### config.mk
export PLATFORM = ihp-sg13g2
export DESIGN_NAME = subleq_ctrl_flat
export DESIGN_NICKNAME = d
export VERILOG_FILES = /design/src/rtl/subleq_ctrl_if.sv /design/src/rtl/subleq_ctrl.sv /design/src/flat_wrapper.sv
export SDC_FILE = /design/constraint.sdc
export NUM_CORES = 1
export LEC_CHECK = 0
export BUFFER_PORTS_ARGS = -buffer_cell sg13g2_buf_2
export CORE_AREA = 18 18 109 202
export CTS_CLUSTER_SIZE = 6
export DETAILED_ROUTE_END_ITERATION = 8
export DIE_AREA = 0 0 127 220
export GPL_TIMING_DRIVEN = 1
export PLACE_DENSITY = 0.82
export REMOVE_ABC_BUFFERS = 1
export SKIP_CTS_REPAIR_TIMING = 1
export SLEW_MARGIN = 10
export SYNTH_ARGS = -nofsm -noshare
export SYNTH_HDL_FRONTEND = slang
export SYNTH_SLANG_ARGS = --single-unit
### constraint.sdc
create_clock -name clk -period 1.9 [get_ports clk]
set_clock_uncertainty 0.15 [all_clocks]
set_input_delay 0.19 -clock clk [delete_from_list [all_inputs] [get_ports clk]]
set_output_delay 0.19 -clock clk [all_outputs]
set_load 0.02 [all_outputs]
### src/rtl/subleq_ctrl_if.sv
// RAM-side bus of the subleq machine: controller is master, RAM/top level is slave.
interface subleq_ctrl_if;
    logic       ram_ctl;    // 1 = read, 0 = write
    logic       ram_ena;
    logic [7:0] ram_adr;
    logic [7:0] ram_wdata;
    logic       ram_wdrv;   // top level drives ram_wdata onto the data bus
    logic [7:0] ram_rdata;

    modport master (
        output ram_ctl, ram_ena, ram_adr, ram_wdata, ram_wdrv,
        input  ram_rdata
    );

    modport slave (
        input  ram_ctl, ram_ena, ram_adr, ram_wdata, ram_wdrv,
        output ram_rdata
    );
endinterface

### src/rtl/subleq_ctrl.sv
// Subleq sequencer: fetch A,B,C, read mem[A], mem[B], write mem[B]-mem[A],
// branch to C on a result <= 0 (signed), halt on a taken branch to HALT_ADDR.
module subleq_ctrl #(
    parameter logic [7:0] HALT_ADDR = 8'hFF,
    parameter logic [7:0] START_PC  = 8'h00
) (
    input  logic               clk,
    input  logic               rst,
    input  logic               start_i,
    input  logic [7:0]         start_pc_i,
    subleq_ctrl_if.master      ram,
    output logic [7:0]         pc_o,
    output logic               busy_o,
    output logic               halted_o,
    output logic [15:0]        icount_o
);

    typedef enum logic [2:0] {IDLE, FA, FB, FC, RA, RB, WR, HALT} state_t;

    state_t      state_q, state_d;
    logic [7:0]  pc_q, pc_d;
    logic [7:0]  a_q, a_d, b_q, b_d, c_q, c_d;
    logic [7:0]  va_q, va_d, vb_q, vb_d;
    logic [15:0] icount_q, icount_d;
    logic        ctl_q, ctl_d, ena_q, ena_d, wdrv_q, wdrv_d;
    logic [7:0]  adr_q, adr_d, wdata_q, wdata_d;
    logic [7:0]  res;
    logic        leq;

    assign res = vb_q - va_q;
    assign leq = res[7] | (res == '0);

    // State register
    always_ff @(posedge clk or posedge rst) begin
        if (rst) state_q <= IDLE;
        else     state_q <= state_d;
    end

    // Next-state: fixed FA..WR walk, start only honoured from IDLE/HALT
    always_comb begin
        state_d = state_q;
        case (state_q)
            IDLE, HALT: if (start_i) state_d = FA;
            FA:         state_d = FB;
            FB:         state_d = FC;
            FC:         state_d = RA;
            RA:         state_d = RB;
            RB:         state_d = WR;
            WR:         state_d = (leq && (c_q == HALT_ADDR)) ? HALT : FA;
            default:    state_d = IDLE;
        endcase
    end

    // Datapath next values: capture read data at the end of each read state
    always_comb begin
        pc_d     = pc_q;
        a_d      = a_q;
        b_d      = b_q;
        c_d      = c_q;
        va_d     = va_q;
        vb_d     = vb_q;
        icount_d = icount_q;
        case (state_q)
            IDLE, HALT: if (start_i) pc_d = start_pc_i;
            FA:         a_d  = ram.ram_rdata;
            FB:         b_d  = ram.ram_rdata;
            FC:         c_d  = ram.ram_rdata;
            RA:         va_d = ram.ram_rdata;
            RB:         vb_d = ram.ram_rdata;
            WR: begin
                icount_d = icount_q + 16'd1;
                // a halting branch has c == HALT_ADDR, so c_q covers both taken cases
                pc_d     = leq ? c_q : pc_q + 8'd3;
            end
            default: ;
        endcase
    end

    // Outputs: RAM pins are precomputed from the upcoming state so they come
    // straight from flops; the write data uses the operand arriving this cycle.
    always_comb begin
        ctl_d    = 1'b1;
        ena_d    = 1'b0;
        adr_d    = '0;
        wdata_d  = '0;
        wdrv_d   = 1'b0;
        busy_o   = (state_q != IDLE) && (state_q != HALT);
        halted_o = (state_q == HALT);
        case (state_d)
            FA: begin ena_d = 1'b1; adr_d = pc_d;          end
            FB: begin ena_d = 1'b1; adr_d = pc_q + 8'd1;   end
            FC: begin ena_d = 1'b1; adr_d = pc_q + 8'd2;   end
            RA: begin ena_d = 1'b1; adr_d = a_q;           end
            RB: begin ena_d = 1'b1; adr_d = b_q;           end
            WR: begin
                ctl_d   = 1'b0;
                ena_d   = 1'b1;
                adr_d   = b_q;
                wdata_d = ram.ram_rdata - va_q;
                wdrv_d  = 1'b1;
            end
            default: ;
        endcase
    end

    // Datapath and RAM pin registers
    always_ff @(posedge clk or posedge rst) begin
        if (rst) begin
            pc_q     <= START_PC;
            a_q      <= '0;
            b_q      <= '0;
            c_q      <= '0;
            va_q     <= '0;
            vb_q     <= '0;
            icount_q <= '0;
            ctl_q    <= 1'b1;
            ena_q    <= 1'b0;
            adr_q    <= '0;
            wdata_q  <= '0;
            wdrv_q   <= 1'b0;
        end else begin
            pc_q     <= pc_d;
            a_q      <= a_d;
            b_q      <= b_d;
            c_q      <= c_d;
            va_q     <= va_d;
            vb_q     <= vb_d;
            icount_q <= icount_d;
            ctl_q    <= ctl_d;
            ena_q    <= ena_d;
            adr_q    <= adr_d;
            wdata_q  <= wdata_d;
            wdrv_q   <= wdrv_d;
        end
    end

    assign ram.ram_ctl   = ctl_q;
    assign ram.ram_ena   = ena_q;
    assign ram.ram_adr   = adr_q;
    assign ram.ram_wdata = wdata_q;
    assign ram.ram_wdrv  = wdrv_q;
    assign pc_o          = pc_q;
    assign icount_o      = icount_q;

endmodule

### src/flat_wrapper.sv
// flat-port wrapper written by rule: the top's interface ports become plain ports
module subleq_ctrl_flat 
#(
    parameter logic [7:0] HALT_ADDR = 8'hFF,
    parameter logic [7:0] START_PC  = 8'h00
)
  (clk, rst, start_i, start_pc_i, pc_o, busy_o, halted_o, icount_o, ram_ram_ctl, ram_ram_ena, ram_ram_adr, ram_ram_wdata, ram_ram_wdrv, ram_ram_rdata);
  subleq_ctrl_if ram_i ();
  input  logic clk;
  input  logic rst;
  input  logic start_i;
  input  logic [7:0] start_pc_i;
  output logic [7:0] pc_o;
  output logic busy_o;
  output logic halted_o;
  output logic [15:0] icount_o;
  output wire logic [$bits(ram_i.ram_ctl)-1:0] ram_ram_ctl;
  output wire logic [$bits(ram_i.ram_ena)-1:0] ram_ram_ena;
  output wire logic [$bits(ram_i.ram_adr)-1:0] ram_ram_adr;
  output wire logic [$bits(ram_i.ram_wdata)-1:0] ram_ram_wdata;
  output wire logic [$bits(ram_i.ram_wdrv)-1:0] ram_ram_wdrv;
  input wire logic [$bits(ram_i.ram_rdata)-1:0] ram_ram_rdata;
  assign ram_ram_ctl = ram_i.ram_ctl;
  assign ram_ram_ena = ram_i.ram_ena;
  assign ram_ram_adr = ram_i.ram_adr;
  assign ram_ram_wdata = ram_i.ram_wdata;
  assign ram_ram_wdrv = ram_i.ram_wdrv;
  assign ram_i.ram_rdata = ram_ram_rdata;
  subleq_ctrl #(.HALT_ADDR(HALT_ADDR), .START_PC(START_PC)) u_core (.clk(clk), .rst(rst), .start_i(start_i), .start_pc_i(start_pc_i), .ram(ram_i), .pc_o(pc_o), .busy_o(busy_o), .halted_o(halted_o), .icount_o(icount_o));
endmodule
==> metrics, run 1 <==
vias in the first global route=between 3,000 and 4,000; Simple-Gate Fraction of Synth Area=a little under a fifth; hold crit path type=primary input to register; Die H=around 220 µm; RSZ-0062 raised after global routing=false; Final #Nets=~620; hold depth=3; maximum vdd drop=a little under 0.008 V; layout cell share with drive strength beyond 1=between 10% and 20%; maximum clock frequency=554.5 MHz; WS Path Type=register to register; Crit path required time=around 1.9 ns; Iteration-0 DRC Markers=roughly 270; synthesized area=0.008353 mm²; DR pass1 iterations=4; IO Pins=64; Yosys Warn Count=1; top cell type's share of synthesized area=between 50% and 60%; post-synthesis mux area share=6.517%; Row Count=48; Worst Path Max Fanout=7; CTS Buf Count=17; Seq/Total Area, Yosys=between 50 and 60%; Main synth FF type=dfrbpq_1; placed cell count=568; Slew Limit Fails=0; Syn-to-layout area delta=20.92%; compound-gate portion of the synthesized area=a little under an eighth; CP endpoint kind=register; pins over their fanout limit=1; Hold WS=-0.01208 ns; ranking of synthesized cells by area=dfrbpq_1 (50%), mux2_1 (6.5%), xnor2_1 (5.4%); port buffer count=between 60 and 70; failing checks=negative hold slack, max-fanout violations; top-count cell post-synth=dfrbpq_1; CTS tree=done; WL Metal4=around 740 µm; largest family of logic cells by synthesized area=simple AND/OR/NAND/NOR gates; Slew Limit Headroom=85.38%; Clock transition at path regs=roughly 0.03 ns; Max Cap Violations=0; H-tree depth=4; Slew @ Worst Pin=around 0.37 ns; Final Instance Count excl. Fillers=611; die width=between 100 and 150 µm; leak pwr=roughly 480 nW; Tapcells=0; number of vias per cell=6.550; Setup crit start kind=register; Power Dens Cells=~890 mW/mm²; Hold Vio Cnt, Final=2; core footprint=0.01646 mm²; final wirelength=17,040 µm; total die area=0.02794 mm²; dpl hpwl=about 13,000 µm; Clock Path Buffers=2; first-pass GRT wire length=between 20,000 and 30,000 µm; area leader, netlist=dfrbpq_1; worst-skew pair later-pin latency=roughly 0.30 ns; DRC viols=0; antenna violations before repair=0; crit path time final=~1.8 ns; Cell Area, Placed=between 0.009 and 0.01 mm²; Cell variety after synth=31; Tcrit/Tclk final=~95%; wire per inst=27.89 µm; Design Area, Final=~0.010 mm²; GR Overflow Total=0; outcome=complete, but fails checks; Post-Syn Instances=~490; Starting Density=50.75%; # diodes=0; XOR/XNOR share of the synthesized area=approximately 7.6%; Synth top cells by count=dfrbpq_1 (86), nand2_1 (47), o21ai_1 (46); Worst Reg-to-Reg Cells=10; Root Buffer Master=buf_8; total track usage=between 8 and 9%; CTS Sinks=86; Synth Register Bits=86; Syn Area/Cell=approximately 17 µm²; routed wl Metal3=about 7000 µm; setup_tns=0 ns; endpoints failing setup=0; largest net degree at the start of global routing=17; arrival time worst endpoint=1.83 ns; gpl congestion=0.4892; post-route ant nets=0; DR vias=between 4,000 and 5,000; post-route Metal2 wirelength=9253 µm
[cells by family after synthesis]
kind of cell | Yosys count
AO/OA/AOI/OAI | 96
XOR/XNOR | 44
buffers and inverters | 54
flip-flops | 86
multiplexers | 30
AND/OR/NAND/NOR | 175
[worst max-delay path, cell delays in order (launching register included)]
cell and delay (ns):
dfrbpq_1 0.19, nand2b_1 0.11, a221oi_1 0.12, or3_1 0.20, o21ai_1 0.13, nand4_1 0.18, buf_2 0.16, a221oi_1 0.17
o21ai_1 0.13, buf_1 0.10, nand2_1 0.04
[per-stage QoR]
step	power (mW)	setup WS (ns)	util [%]
final	9.031	0.09668	61.36
after global routing	9.484	0.01806	61.36
after CTS	8.939	0.05260	59.71
after detailed placement	7.057	0.07712	54.83
after global placement	6.967	0.1090	54.83
after floorplan	6.032	-0.1622	-
[cell type report]
class	instances	area [µm²]
clock buffer	17	749.3
clock inverter	10	54.43
fill	803	6359
inverter	20	110.7
multi-input combinational	345	3756
sequential	86	4215
timing repair buffer	133	1216
[power by group]
group | internal [mW] | total, mW | switching, mW
clock network | 1.28 | 1.85 | 0.575
registers | 3.56 | 3.96 | 0.405
logic | 1.37 | 3.22 | 1.85
total | 6.20 | 9.03 | 2.83
[routing by layer]
metal   track usage [%]  vias to the layer above  share of wire [%]
Metal1                -                     1995                  -
Metal2            22.12                     1856                 54
Metal3            12.41                      149                 41
Metal4           0.1171                        2                4.4
Metal5                0                        -               0.18
[path summary, 6_finish.rpt]
path / to / slack [ns] / start
worst max-delay path: u_core.pc_o[4] / 0.1 / u_core.vb_q[3]
worst min-delay path: u_core.ram.ram_ena / -0.01 / start_i
worst max register to register: u_core.pc_o[4] / 0.1 / u_core.vb_q[3]
worst min register to register: u_core.icount_o[15] / 0.14 / u_core.icount_o[15]
max in group asynchronous: u_core.state_q[0] / 1.03 / rst
min in group asynchronous: u_core.vb_q[2] / 0.12 / rst
[flip-flops by register name (all words and copies together), names as in the netlist, 8 cells and up]
name / cells
u_core.pc_o: 8
u_core.icount_o: 16
u_core.vb_q: 8
u_core.ram.ram_adr: 8
u_core.ram.ram_wdata: 8
u_core.b_q: 8
u_core.va_q: 8
u_core.a_q: 8
u_core.c_q: 8
[placed cells by master, fill, tap and decap left out, types with 8 or more instances in the layout]
master / n
buf_16: 16
o21ai_1: 46
nor2_1: 34
nand2b_1: 13
nand3_1: 17
a22oi_1: 18
mux2_1: 30
nor3_1: 12
nand4_1: 8
buf_2: 69
nand2_1: 47
buf_1: 50
dfrbpq_1: 85
nor2b_1: 12
a21oi_1: 18
xnor2_1: 31
dlygate4sd3_1: 13
xor2_1: 13
a221oi_1: 9
inv_1: 29
No activity file was read; power rests on OpenSTA's default activity.
==> inputs of run 2 (changes only) <==
--- a/config.mk
+++ b/config.mk
@@ -6,12 +6,12 @@
 export NUM_CORES = 1
 export LEC_CHECK = 0
 export BUFFER_PORTS_ARGS = -buffer_cell sg13g2_buf_2
-export CORE_AREA = 18 18 109 202
+export CORE_AREA = 18 18 107 197
 export CTS_CLUSTER_SIZE = 6
 export DETAILED_ROUTE_END_ITERATION = 8
-export DIE_AREA = 0 0 127 220
+export DIE_AREA = 0 0 125 215
 export GPL_TIMING_DRIVEN = 1
-export PLACE_DENSITY = 0.82
+export PLACE_DENSITY = 0.83
 export REMOVE_ABC_BUFFERS = 1
 export SKIP_CTS_REPAIR_TIMING = 1
 export SLEW_MARGIN = 10
==> constraint.sdc (replaced) <==
create_clock -name clk -period 1.7 [get_ports clk]
set_clock_uncertainty 0.15 [all_clocks]
set_input_delay 0.17 -clock clk [delete_from_list [all_inputs] [get_ports clk]]
set_output_delay 0.17 -clock clk [all_outputs]
set_load 0.02 [all_outputs]
==> run 2 against run 1 <==
Effect of this change:
- the flow finishes with violations (max-fanout violations, negative setup slack)
- first-iteration DRC count is 23% lower
- worst setup slack worse by 0.15 ns
- hold slack better by 0.050 ns
- core utilization is 5.4 points higher
- critical endpoint is now u_core.pc_o[5]
- largest power group unchanged
==> metrics, run 2 (synthesis results as in run 1) <==
sw power=between 3 and 4 mW; largest net degree at the start of global routing=17; pins over their fanout limit=1; Iteration-0 DRC Markers=around 210; WS Path Type=register to register; sw frac=about a third; Row Count=47; Power Total=roughly 10 mW; Slew Limit Fails=0; total die area=between 0.02 and 0.03 mm²; Comb pwr share=a little under two fifths; final wirelength=around 17,000 µm; post-route ant nets=0; Slew @ Worst Pin=between 0.2 and 0.3 ns; maximum clock frequency=569.3 MHz; total track usage=a little under 9%; arrival time worst endpoint=approximately 1.8 ns; failing checks=max-fanout violations, negative setup slack; layout cell share with drive strength beyond 1=between 10% and 20%; leak pwr=409.7 nW; max reg flops=16; crit path time final=1.756 ns; DR vias=a little over 4,000; Max Cap Violations=0; P_int=7.138 mW; Filler cells=approximately 720; Worst Path Max Fanout=7; setup_tns=-0.5444 ns; Setup crit start kind=register; setup ws final=-0.05647 ns; GR Overflow Total=0; vias in the first global route=roughly 4,000; wire per inst=26.74 µm; Hold Vio Cnt, Final=0; gpl congestion=roughly 0.53; port buffer count=63; Power Dens Cells=between 900 and 1000 mW/mm²; dpl hpwl=~13,000 µm; IO Pins=64; hold crit path type=primary input to async pin; number of vias per cell=between 6 and 7; Root Buffer Master=buf_8; RSZ-0062 raised after global routing=true; post-layout util=between 60% and 70%; first-pass GRT wire length=roughly 27,000 µm; Clock transition at path regs=~0.03 ns; # diodes=0; CTS tree=done; Clock Path Buffers=2; most frequent cells in the layout=buf_1 (81), dfrbpq_1 (81), buf_2 (72); Tcrit/Tclk final=103.3%; DR pass1 iterations=4; clock power share=around 20%; Syn-to-layout area delta=25.48%; DRC viols=0; CTS Sinks=86; worst-skew pair later-pin latency=approximately 0.3 ns; Slew Limit Headroom=between 80% and 90%; core footprint=around 0.016 mm²; antenna violations before repair=0; H-tree depth=4; Starting Density=between 50 and 60%; R2R Setup Slk=-0.06 ns; Die H=approximately 220 µm; Flop pwr share=between 40% and 50%; Crit path required time=about 1.7 ns; CTS Buf Count=17; Final #Nets=between 600 and 700; endpoints failing setup=15; die width=between 100 and 150 µm; outcome=complete, but fails checks; Tapcells=0; maximum vdd drop=0.01084 V; CP endpoint kind=register
==> run 2: cell count changes in the layout (fill, tap and decap cells not counted), sizes merged <==
| cell | change |
|---|---|
| buf | +36 |
| dlygate4sd3 | +4 |
==> run 2: cell type report <==
cell class,count,area [µm²],area share [%]
sequential,86,4222,40.28
multi-input combinational,345,3774,36.00
timing repair buffer,173,1571,14.99
clock buffer,17,749.3,7.149
inverter,20,110.7,1.056
clock inverter,10,54.43,0.5193
==> run 2: worst max-delay path, stage by stage, from the launching register on <==
cell	delay, ns
dfrbpq_2	0.19
nand2b_2	0.09
a221oi_1	0.09
or3_1	0.20
o21ai_1	0.14
nand4_1	0.22
buf_2	0.17
a221oi_1	0.16
a22oi_1	0.11
buf_1	0.09
nand2_1	0.03
==> run 2: worst paths after layout <==
path                                      from                   to  depth (start not counted)
setup / recovery                u_core.vb_q[3]       u_core.pc_o[5]                         10
setup reg to reg                u_core.vb_q[3]       u_core.pc_o[5]                         10
hold / removal                             rst        u_core.b_q[5]                          2
max in group asynchronous                  rst       u_core.vb_q[4]                          4
hold reg to reg            u_core.icount_o[15]  u_core.icount_o[15]                          1
min in group clk           u_core.icount_o[15]  u_core.icount_o[15]                          1
==> run 2: power groups by stage <==
stage	Clock (mW)	Sequential [mW]	Combinational, mW
6_report	2.07	4.42	3.96
5_1_grt	2.16	4.49	4.32
4_1_cts	2.09	4.40	3.75
3_5_place_dp	0	4.42	3.70
3_3_place_gp	0	4.39	3.61
2_1_floorplan	0	4.58	2.16
==> run 2: stage by stage <==
step           cell area, µm²  cells  hold slack, ns  setup WS, ns
2_1_floorplan            8045    451          0.1126       -0.3622
3_3_place_gp             9266    599          0.1210      -0.01342
3_5_place_dp             9266    599          0.1220      -0.09362
4_1_cts                 10070    626        -0.08643       -0.1281
5_1_grt                 10480    651         0.03160       -0.1390
6_report                10480    651         0.03768      -0.05647
==> run 2: routing by layer <==
metal | vias to the layer above | wire length, µm | track usage, %
Metal1 | 2079 | - | -
Metal2 | 1905 | 9257 | 23.31
Metal5 | - | 1 | 0
Metal4 | 2 | 974 | 0.7080
Metal3 | 142 | 7176 | 13.08
==> inputs of run 3 (changes only) <==
--- a/config.mk
+++ b/config.mk
@@ -12,6 +12,7 @@
 export DIE_AREA = 0 0 125 215
 export GPL_TIMING_DRIVEN = 1
 export PLACE_DENSITY = 0.83
+export RECOVER_POWER = 100
 export REMOVE_ABC_BUFFERS = 1
 export SKIP_CTS_REPAIR_TIMING = 1
 export SLEW_MARGIN = 10
==> run 3 against run 2 <==
Effect of this change:
- the flow still finishes with violations (max-fanout violations, negative setup slack)
- core utilization decreased by 0.52 points
- non-clock buffer count unchanged
- critical path depth unchanged
- total power decreased by 0.79%
- worst setup slack got worse by 0.013 ns
- wire length decreased by 0.16%
- die area unchanged
- hold slack got worse by 0.015 ns
- critical endpoint unchanged
- largest cell class unchanged
==> metrics, run 3 (synthesis results as in run 1) <==
outcome=complete, but fails checks; failing checks=max-fanout violations, negative setup slack; Tcrit/Tclk final=104.1%; GR Overflow Total=0; CP endpoint kind=register; IO Pins=64; Final #Nets=between 600 and 700; WS Path Type=register to register; number of vias per cell=around 6.3; port buffer count=63; setup_tns=-0.5205 ns; Flop pwr share=42.6%; Hold Vio Cnt, Final=0; Starting Density=a little over half; maximum vdd drop=around 0.011 V; pins over their fanout limit=1; Row Count=47; Worst Path Max Fanout=7; arrival time worst endpoint=roughly 1.8 ns; Max Cap Violations=0; Tapcells=0; Power Dens Cells=~1000 mW/mm²; H-tree depth=4; vias in the first global route=4,028; P_int=7.070 mW; largest net degree at the start of global routing=17; DR pass1 iterations=4; max reg flops=16; Setup WS pre-CTS=-0.09362 ns; Die H=around 220 µm; Slew @ Worst Pin=between 0.2 and 0.3 ns; Slowest-stage cell, CP=nand4_1; Iteration-0 DRC Markers=258; Cell Area, Placed=about 0.0093 mm²; Root Buffer Master=buf_8; CTS Sinks=86; crit path time final=about 1.8 ns; dpl hpwl=about 13,000 µm; sw power=between 3 and 4 mW; Filler cells=739; RSZ-0062 raised after global routing=true; most frequent cells in the layout=buf_1 (126), dfrbpq_1 (81), nand2_1 (47); Crit path required time=approximately 1.7 ns; gpl congestion=around 0.53; # diodes=0; Top delay family on crit path=simple AND/OR/NAND/NOR gates; CTS Buf Count=17; DRC viols=0; buffer and inverter count on the worst path=2; layout cell share with drive strength beyond 1=10.14%; endpoints failing setup=14; total die area=between 0.02 and 0.03 mm²; antenna violations before repair=0; Setup crit start kind=register; clock power share=~20%; sw frac=a little under a third; first-pass GRT wire length=26,530 µm; wire per inst=26.70 µm; Clock transition at path regs=approximately 0.030 ns; die width=~130 µm; Syn-to-layout area delta=24.50%; Slew Limit Fails=0; hold crit path type=primary input to async pin; CP Cell Sequence=nor2b_2 -> nor3_2 -> or3_1 -> o21ai_1 -> nand4_1 -> buf_2 -> a221oi_1 -> a22oi_1 -> buf_1 -> nand2_1; total track usage=under 10%; CTS tree=done; maximum clock frequency=565.2 MHz; worst-skew pair later-pin latency=about 0.3 ns; setup ws final=-0.06928 ns; DR vias=4,117; Slew Limit Headroom=about nine tenths; post-layout util=approximately two thirds; Comb pwr share=37.5%; Design Area, Final=~0.010 mm²; post-route ant nets=0; Clock Path Buffers=2; final wirelength=17,380 µm; slowest stage delay, CP=about 0.22 ns; most common cell after layout, fill and taps aside=buf_1; core footprint=0.01569 mm²; leak pwr=between 400 and 500 nW
## run 3: stage by stage
| stage | std cells | hold WS, ns | total power, mW |
|---|---|---|---|
| 3_3_place_gp | 599 | 0.1210 | 7.992 |
| 4_1_cts | 626 | -0.08643 | 10.23 |
| 3_5_place_dp | 599 | 0.1220 | 8.112 |
| 6_report | 651 | 0.02234 | 10.37 |
| 2_1_floorplan | 451 | 0.1126 | 6.741 |
| 5_1_grt | 651 | 0.02941 | 10.91 |
## run 3: layer usage
metal	up-vias	track usage, %	routed length, µm
Metal1	2074	-	-
Metal4	0	0.7080	1181
Metal5	-	0	0
Metal2	1887	23.31	9015
Metal3	156	13.08	7185
## run 3: final cells by class
cell class              instances  area, µm²  area share (%)
clock buffers                  17      749.3           7.205
clock inverters                10      54.43          0.5234
inverters                      20      110.7           1.064
multi-input cells             345       3774           36.29
flip-flops and latches         86       4222           40.60
repair buffers                173       1490           14.32
## run 3: power groups by stage
| stage | Combinational (mW) | Clock, mW | Sequential [mW] |
|---|---|---|---|
| after floorplan | 2.16 | 0 | 4.58 |
| after global placement | 3.61 | 0 | 4.39 |
| after detailed placement | 3.70 | 0 | 4.42 |
| after CTS | 3.75 | 2.09 | 4.40 |
| after global routing | 4.25 | 2.16 | 4.49 |
| final | 3.89 | 2.06 | 4.41 |
## run 3: final timing paths
check | start | end | slack [ns] | cells after the start
setup / recovery | u_core.vb_q[5] | u_core.pc_o[5] | -0.07 | 10
hold / removal | rst | u_core.b_q[5] | 0.02 | 2
setup reg to reg | u_core.vb_q[5] | u_core.pc_o[5] | -0.07 | 10
hold reg to reg | u_core.icount_o[15] | u_core.icount_o[15] | 0.13 | 1
max in group asynchronous | rst | u_core.ram.ram_wdata[0] | 0.85 | 4
min in group clk | u_core.icount_o[15] | u_core.icount_o[15] | 0.13 | 1
